## src/rtl/pipe_pkg.sv

```systemverilog
// Shared pipeline definitions: skid register state encoding.
// The state value doubles as the occupancy count.
package pipe_pkg;

    localparam int unsigned OCC_W = 2;

    typedef enum logic [OCC_W-1:0] {
        ST_EMPTY = 2'd0,
        ST_ONE   = 2'd1,
        ST_FULL  = 2'd2
    } state_e;

    function automatic logic can_accept(input state_e st);
        return st != ST_FULL;
    endfunction

endpackage

```

## src/rtl/skid_register.sv

```systemverilog
// WIDTH-bit valid/ready pipeline register with one skid entry.
// Ready is registered so no combinational path runs from out_ready.
module skid_register
    import pipe_pkg::*;
#(
    parameter int unsigned      WIDTH     = 8,
    parameter logic [WIDTH-1:0] RESET_VAL = '0
) (
    input  logic             clk,
    input  logic             rst,
    input  logic             flush,
    input  logic [WIDTH-1:0] in_data,
    input  logic             in_valid,
    output logic             in_ready,
    output logic [WIDTH-1:0] out_data,
    output logic             out_valid,
    input  logic             out_ready,
    output logic [1:0]       occupancy
);

    state_e           state_q, state_d;
    logic [WIDTH-1:0] main_q, main_d;
    logic [WIDTH-1:0] skid_q, skid_d;
    logic             rdy_q, rdy_d;
    logic             accept, drain;

    assign accept = in_valid & rdy_q;
    assign drain  = out_valid & out_ready;

    always_comb begin
        state_d = state_q;
        main_d  = main_q;
        skid_d  = skid_q;
        unique case (state_q)
            ST_EMPTY: begin
                if (accept) begin
                    state_d = ST_ONE;
                    main_d  = in_data;
                end
            end
            ST_ONE: begin
                if (accept && !drain) begin
                    state_d = ST_FULL;
                    skid_d  = in_data;
                end else if (accept && drain) begin
                    main_d  = in_data;
                end else if (drain) begin
                    state_d = ST_EMPTY;
                end
            end
            ST_FULL: begin
                if (drain) begin
                    state_d = ST_ONE;
                    main_d  = skid_q;
                end
            end
            default: state_d = ST_EMPTY;
        endcase
        // flush overrides any transfer seen in the same cycle
        if (flush) begin
            state_d = ST_EMPTY;
            main_d  = RESET_VAL;
            skid_d  = RESET_VAL;
        end
        rdy_d = can_accept(state_d);
    end

    always_ff @(posedge clk or posedge rst) begin
        if (rst) begin
            state_q <= ST_EMPTY;
            main_q  <= RESET_VAL;
            skid_q  <= RESET_VAL;
            rdy_q   <= 1'b1;
        end else begin
            state_q <= state_d;
            main_q  <= main_d;
            skid_q  <= skid_d;
            rdy_q   <= rdy_d;
        end
    end

    assign in_ready  = rdy_q;
    assign out_data  = main_q;
    assign out_valid = (state_q != ST_EMPTY);
    assign occupancy = 2'(state_q);

endmodule

```

## config.mk

```make
export PLATFORM = ihp-sg13g2
export DESIGN_NAME = skid_register
export DESIGN_NICKNAME = d
export VERILOG_FILES = /design/src/rtl/pipe_pkg.sv /design/src/rtl/skid_register.sv
export SDC_FILE = /design/constraint.sdc
export NUM_CORES = 1
export LEC_CHECK = 0
export CAP_MARGIN = 25
export CORE_AREA = 35 35 98 101
export CTS_CLUSTER_SIZE = 8
export DETAILED_ROUTE_END_ITERATION = 8
export DIE_AREA = 0 0 133 136
export DONT_BUFFER_PORTS = 1
export PLACE_DENSITY_LB_ADDON = 0.12
export SYNTH_ARGS = -nofsm -noshare
export SYNTH_HDL_FRONTEND = slang
export SYNTH_SLANG_ARGS = --single-unit
```

## constraint.sdc

```tcl
create_clock -name clk -period 1.2 [get_ports clk]
set_input_delay 0.24 -clock clk [delete_from_list [all_inputs] [get_ports clk]]
set_output_delay 0.24 -clock clk [all_outputs]
set_load 0.02 [all_outputs]
```

==> impl_metrics.yaml, run 1 <==
outcome:
  status: "finished, final reports clean"
timing:
  finalClockSkew_ns: 0.0132
  tightest_slew_ns: 0.402
  relSlewSlack_pct: 84.0
  period_share_pct: 91.1
  fmax_mhz: 914
  hold_slack_ns: 0.101
  min_period_ns: 1.09
  drv_fanout: 0
  setup_viol: 0
  rsz0062_at_grt: "no"
  slew_violations: 0
  setup_ws_ns: 0.106
  hold_violations: 0
  tns_ns: 0
global_routing:
  antenna_found_initial: 0
  overflow: 0
  grt_pass1_vias: 698
  grt_use_total_pct: 2.67
  grt_max_degree: 13
  grt_pass1_wl_mm: 4.87
place:
  port_buffers: 0
  pre_cts_slack_ns: 0.125
  hpwl_mm: 2.64
  place.gp.congestion: 0.472
final_layout:
  n_antenna_cell: 0
  n_fill_cell: 224
  seqCellArea_um2: 931
  drive_gt1_share_pct: 8.26
  num-nets-final: 123
  multi_input_area_um2: 637
  post-route-util_pct: 45.9
  syn_to_final_growth_pct: 3.66
routing:
  detail_route.iter0.violations: 44
  wl_metal3_mm: 1.55
  wl_metal4_um: 105
  drtPass1Iterations: 4
  wl_metal2_mm: 1.68
  via_per_inst: 6.03
  via_count: 657
  finalWirelength_mm: 3.33
  drc: 0
  ant_nets: 0
  wl_per_cell_um: 30.6
synthesis:
  synth_xor_xnor_area_share_pct: 0.861
  yosys.area_share.simple_pct: 17.1
  ys_seq_area_share_pct: 55.2
  ys_ff_latch: 19
  ys.flop_type: "dfrbpq_1"
  syn_area_um2: 1690
  synth.most_common_cell: "nand2_1"
  syn_area_per_cell_um2: 17.0
  synth_compound_area_share_pct: 11.2
  ys_types: 18
  netlist_top_cells_area: "dfrbpq_1 (55%), nand2_1 (11%), mux2_1 (8.6%)"
  synthMuxAreaShare_pct: 8.61
  yosysWarnings: 1
  synth_comb_area_leader: "simple AND/OR/NAND/NOR gates"
  synthTopCellsByCount: "nand2_1 (25), dfrbpq_1 (19), inv_1 (13), a21oi_1 (9), o21ai_1 (9)"
  synth_fp_nets: 112
  synth_cells: 99
  yosysTopAreaCell: "dfrbpq_1"
  synth_top_area_share_pct: 55.2
critical_path:
  path_max_fanout: 8
  critPathBufInv: 1
  required_ns: 1.27
  worstPathArrival_ns: 1.17
  worstPathCellList: "nor2b_2 -> nor2_1 -> a221oi_1 -> buf_1 -> mux2_1"
  crit_path_max_incr_delay_ns: 0.23
  endpoint_kind: "flop"
  worst_path_dominant_cell_family: "flip-flops"
  critical_path_class: "reg2reg"
  start_kind: "flop"
  slowest_stage: "dfrbpq_1"
cts:
  htree_levels: 2
  post-cts-setup-buffer-count: 0
  cts-resized-gates: 0
  cts_num_sinks: 19
  cts_buffer_depth: 2
  cts.clk_slew.worst_paths_ns: 0.06
  clkLatencyLatePin_ns: 0.20
  cts-hold-fix-buffers: 0
  cts_buffers: 5
  cts_tree: "built"
  cts-root-buf: "buf_2"
worst_hold_path:
  hold_class: "in2reg"
die:
  core_um2: 3800
  taps: 0
  io_pins: 25
  start_util_pct: 44.3
  die_y_um: 136
  fp.dieArea_um2: 18100
  die_x_um: 133
  rows: 16
power_and_ir_drop:
  power_density_nw_per_um2: 705
  leakage_nw: 135
  ir_drop_mv: 3.60
  power.total_mw: 1.23
job:
  drv_cap: 0
-- stage by stage --
stage | instances | area [um^2]
after floorplan | 99 | 1690
after global placement | 103 | 1700
after detailed placement | 103 | 1700
after CTS | 109 | 1750
after global routing | 109 | 1750
final | 109 | 1750
-- kinds of logic (layout without fill, tap and decap cells) --
kind of cell    Yosys count  count (layout)
buf+inv                  17              27
compound gates           20              20
flops                    19              19
xor+xnor                  1               1
simple gates             34              34
mux                       8               8
-- layer usage --
layer | vias up | part of all wire (%) | global-route usage, %
Metal5 | - | 0 | 0
Metal4 | 0 | 3.2 | 0.203
Metal3 | 16 | 47 | 4.63
Metal2 | 286 | 50 | 6.01
Metal1 | 355 | - | -
-- power breakdown --
| group | switching, mW | total, mW | internal, mW |
|---|---|---|---|
| sequential | 0.0308 | 0.926 | 0.895 |
| combinational | 0.0451 | 0.0838 | 0.0387 |
| clock | 0.137 | 0.222 | 0.0853 |
-- worst paths after layout --
kind / startpoint / endpoint / slack, ns / cells after the start
setup / recovery: occupancy[0] / out_data[3] / 0.11 / 5
hold / removal: flush / occupancy[0] / 0.10 / 1
setup reg to reg: occupancy[0] / out_data[3] / 0.11 / 5
hold reg to reg: skid_q[2] / skid_q[2] / 0.31 / 2
max in group asynchronous: rst / out_data[3] / 0.61 / 2
min in group asynchronous: rst / skid_q[3] / 0.30 / 1
-- registers in the layout (all words and copies together), names as in the netlist --
register	count
in_ready	1
skid_q	8
out_data	8
occupancy	2
-- cell usage in the layout (no fill, tap or decap), drive strengths merged --
| master | Yosys | routed |
|---|---|---|
| inv | 13 | 14 |
| nand4 | 1 | 1 |
| a221oi | 1 | 1 |
| mux2 | 8 | 8 |
| xnor2 | 1 | 1 |
| a22oi | 1 | 1 |
| a21oi | 9 | 9 |
| or2 | 1 | 1 |
| buf | 4 | 13 |
| nor4 | 1 | 1 |
| nand2b | 2 | 2 |
| nor2b | 2 | 2 |
| dfrbpq | 19 | 19 |
| nor2 | 2 | 2 |
| nand2 | 25 | 25 |
| o21ai | 9 | 9 |
-- cell type report --
cell class                 instances  share of cell area, %
clock buffer                       5                   2.60
inverter                          13                   4.05
sequential                        19                   53.3
clock inverter                     1                  0.312
multi-input combinational         63                   36.4
timing repair buffer               8                   3.32
No activity file was read; power rests on OpenSTA's default activity.
==> run 2: changes to the inputs <==
Settings changed: CAP_MARGIN 25 to 5.
Clock period 1.2 ns to 1.4 ns, I/O delays scaled along.
==> run 2 against run 1 <==
Compared with the run above: design area down 0.83%; worst hold slack improved by 0.045 ns; register-to-register slack gained 0.11 ns; global-route usage shrank 0.055 points; via count grew 0.46%; utilization shrank 0.38 points; total power down 15%; clock power is 16% lower; critical path depth is the same; worst setup slack better by 0.11 ns; non-clock buffer count fell by 2; cell count shrank 1.8%; critical endpoint is now out_data[2].
==> impl_metrics.yaml, run 2 (synthesized netlist as in run 1, its figures left out) <==
cts:
  cts.clk_slew.worst_paths_ns: 0.05
  post-cts-setup-buffer-count: 0
  cts-resized-gates: 0
  cts-hold-fix-buffers: 0
  cts_tree: "built"
  clkLatencyLatePin_ns: 0.19
  cts_num_sinks: 19
  cts-root-buf: "buf_2"
  htree_levels: 2
  cts_buffers: 5
  cts_buffer_depth: 2
global_routing:
  grt_use_total_pct: 2.61
  antenna_found_initial: 0
  grt_max_degree: 13
  grt_pass1_vias: 683
  overflow: 0
  grt_pass1_wl_mm: 4.83
timing:
  period_share_pct: 84.4
  drv_fanout: 0
  rsz0062_at_grt: "no"
  tns_ns: 0
  setup_viol: 0
  relSlewSlack_pct: 84.9
  slew_violations: 0
  min_period_ns: 1.18
  finalClockSkew_ns: 0.0118
  hold_violations: 0
  tightest_slew_ns: 0.379
  setup_ws_ns: 0.218
  fmax_mhz: 846
  hold_slack_ns: 0.147
critical_path:
  worstPathCellList: "nor2b_2 -> nor2_1 -> a221oi_1 -> buf_1 -> mux2_1"
  required_ns: 1.47
  slowest_stage: "dfrbpq_1"
  endpoint_kind: "flop"
  critical_path_class: "reg2reg"
  worstPathArrival_ns: 1.25
  path_max_fanout: 8
  start_kind: "flop"
  reg2reg_slack_ns: 0.22
  crit_path_max_incr_delay_ns: 0.29
place:
  pre_cts_slack_ns: 0.212
  place.gp.congestion: 0.472
  place_area_um2: 1680
  hpwl_mm: 2.64
  dp_cells: 101
  port_buffers: 0
final_layout:
  num-nets-final: 121
  stdcell_count: 107
  drive_gt1_share_pct: 8.41
  n_fill_cell: 228
  post-route-util_pct: 45.6
  n_antenna_cell: 0
  layout_commonest_cell: "nand2_1"
  final_cell_mix: "nand2_1 (25), dfrbpq_1 (19), inv_1 (14)"
  syn_to_final_growth_pct: 2.80
  final_cell_area_um2: 1730
routing:
  via_per_inst: 6.17
  drc: 0
  ant_nets: 0
  drtPass1Iterations: 4
  detail_route.iter0.violations: 30
  via_count: 660
  finalWirelength_mm: 3.27
  wl_per_cell_um: 30.5
power_and_ir_drop:
  power_density_nw_per_um2: 606
  power.total_mw: 1.05
  ir_drop_mv: 3.05
  leakage_nw: 136
die:
  die_y_um: 136
  die_x_um: 133
  taps: 0
  start_util_pct: 44.3
  io_pins: 25
  core_um2: 3800
  rows: 16
  fp.dieArea_um2: 18100
outcome:
  status: "finished, final reports clean"
worst_hold_path:
  hold_class: "in2reg"
job:
  drv_cap: 0
## run 2: worst paths after layout
kind | depth (start not counted) | start | end
min in group asynchronous | 1 | rst | skid_q[1]
worst min-delay path | 1 | flush | occupancy[0]
worst max-delay path | 5 | occupancy[0] | out_data[2]
worst min register to register | 2 | skid_q[6] | skid_q[6]
max in group asynchronous | 2 | rst | occupancy[0]
worst max register to register | 5 | occupancy[0] | out_data[2]
## run 2: critical path, delay by kind of cell, from the launching register on
family	cells	cell delay (ns)
flops	1	0.29
buf+inv	1	0.22
compound gates	1	0.14
mux	1	0.20
simple gates	2	0.21
## run 2: layer usage
metal	vias to the layer above	routed length, um	track usage, %
Metal5	-	0	0
Metal4	0	63	0
Metal3	13	1580	4.65
Metal2	296	1620	5.93
Metal1	351	-	-
## run 2: cell type report
class | instances | area (um^2) | share of cell area (%)
Sequential cell | 19 | 931 | 53.7
Clock inverter | 1 | 5.44 | 0.314
Clock buffer | 5 | 45.4 | 2.62
Inverter | 13 | 70.8 | 4.08
Timing Repair Buffer | 6 | 43.5 | 2.51
Multi-Input combinational cell | 63 | 637 | 36.8
## run 2: power breakdown
group,internal [mW],switching (mW),total [mW]
Combinational,0.0322,0.0350,0.0673
Sequential,0.767,0.0294,0.797
Clock,0.0731,0.113,0.186
Total,0.873,0.177,1.05
==> run 3: changes to the inputs <==
Clock period 1.4 ns to 1.1 ns, I/O delays scaled along.
==> run 3 against run 2 <==
Compared with the run above: die area did not move; non-clock buffer count rose by 4; sequential share of layout area fell by 1.2 points.
==> impl_metrics.yaml, run 3 (synthesized netlist as in run 1, its figures left out) <==
timing:
  slew_violations: 0
  relSlewSlack_pct: 90.8
  setup_ws_ns: 0.106
  setup_viol: 0
  tns_ns: 0
  drv_fanout: 0
  hold_violations: 0
  min_period_ns: 0.994
  rsz0062_at_grt: "no"
  fmax_mhz: 1010
  tightest_slew_ns: 0.230
  finalClockSkew_ns: 0.0126
  period_share_pct: 90.4
routing:
  wl_per_cell_um: 30.2
  finalWirelength_mm: 3.35
  ant_nets: 0
  via_count: 666
  wl_metal2_mm: 1.73
  detail_route.iter0.violations: 28
  wl_metal3_mm: 1.62
  drtPass1Iterations: 2
  drc: 0
  via_per_inst: 6.00
  wl_metal4_um: 0
cts:
  cts_buffers: 5
  cts_tree: "built"
  htree_levels: 2
  cts_buffer_depth: 2
  cts_num_sinks: 19
  cts-root-buf: "buf_2"
  post-cts-setup-buffer-count: 0
  cts-hold-fix-buffers: 0
  clkLatencyLatePin_ns: 0.19
  cts.clk_slew.worst_paths_ns: 0.06
global_routing:
  overflow: 0
  grt_pass1_wl_mm: 5.05
  grt_max_degree: 13
  grt_use_total_pct: 2.69
  antenna_found_initial: 0
  grt_pass1_vias: 726
die:
  die_x_um: 133
  die_y_um: 136
  io_pins: 25
  core_um2: 3800
  fp.dieArea_um2: 18100
  start_util_pct: 44.3
  rows: 16
  taps: 0
final_layout:
  final_cell_mix: "nand2_1 (25), dfrbpq_1 (18), inv_1 (14)"
  num-nets-final: 125
  n_antenna_cell: 0
  n_fill_cell: 238
  layout_commonest_cell: "nand2_1"
  drive_gt1_share_pct: 11.7
  final_cell_area_um2: 1770
  syn_to_final_growth_pct: 5.27
critical_path:
  critical_path_class: "reg2reg"
  start_kind: "flop"
  path_max_fanout: 8
  endpoint_kind: "flop"
  required_ns: 1.16
  worstPathArrival_ns: 1.06
  r2r_start: "occupancy[1]"
  cp-startpoint: "occupancy[1]"
worst_hold_path:
  hold_start: "flush"
  hold_class: "in2reg"
place:
  port_buffers: 0
  hpwl_mm: 2.61
  place_area_um2: 1710
  pre_cts_slack_ns: 0.0786
  place.gp.congestion: 0.472
outcome:
  status: "finished, final reports clean"
power_and_ir_drop:
  ir_drop_mv: 5.75
  power_density_nw_per_um2: 761
  leakage_nw: 130
job:
  drv_cap: 0
-- run 3: cell types whose count changed in the layout (fill, tap and decap cells not counted), sizes merged --
| cell | previous run | this run |
|---|---|---|
| buf | 11 | 15 |
-- run 3: final timing paths --
check                               end  slack [ns]  depth (start not counted)
min in group asynchronous     skid_q[1]        0.25                          1
max                         out_data[1]        0.11                          5
max in group asynchronous  occupancy[1]        0.55                          2
max reg2reg                 out_data[1]        0.11                          5
min                        occupancy[0]        0.09                          1
min reg2reg                   skid_q[2]        0.31                          2
-- run 3: area by class of cell --
| cell class | count | area (um^2) | share of cell area (%) |
|---|---|---|---|
| Clock inverter | 1 | 5.44 | 0.307 |
| Timing Repair Buffer | 10 | 83.5 | 4.70 |
| Inverter | 13 | 70.8 | 3.99 |
| Clock buffer | 5 | 45.4 | 2.56 |
| Sequential cell | 19 | 933 | 52.6 |
| Multi-Input combinational cell | 63 | 637 | 35.9 |
-- run 3: what timing repair did --
item	CTS	global route
hold endpoints to repair	0	0
gates resized for setup	0	3
endpoints found under the setup margin	0	8
-- run 3: power breakdown --
group	internal [mW]	switching, mW
Clock	0.0934	0.153
Combinational	0.0454	0.0492
Sequential	0.976	0.0331
Total	1.12	0.236
-- run 3: metrics by stage --
step / hold WS (ns) / std cells / utilization, % / total power [mW]
5_1_grt: 0.0633 / 111 / 46.7 / 1.39
3_5_place_dp: 0.286 / 105 / 45.1 / 1.12
3_3_place_gp: 0.286 / 105 / 45.1 / 1.12
6_report: 0.0865 / 111 / 46.7 / 1.35
2_1_floorplan: 0.276 / 99 / - / 1.10
4_1_cts: 0.0839 / 111 / 46.4 / 1.36
-- run 3: layer usage --
layer	vias up	part of all wire [%]	track usage (%)
Metal1	357	-	-
Metal2	309	52	5.98
Metal3	0	48	4.89
Metal4	0	0	0
Metal5	-	0	0
-- run 3: worst max-delay path, stage by stage (launching register included) --
cell and delay, ns:
dfrbpq_1 0.24, nor2b_1 0.18, buf_2 0.17, nand2_1 0.07
a21oi_1 0.10, mux2_1 0.11
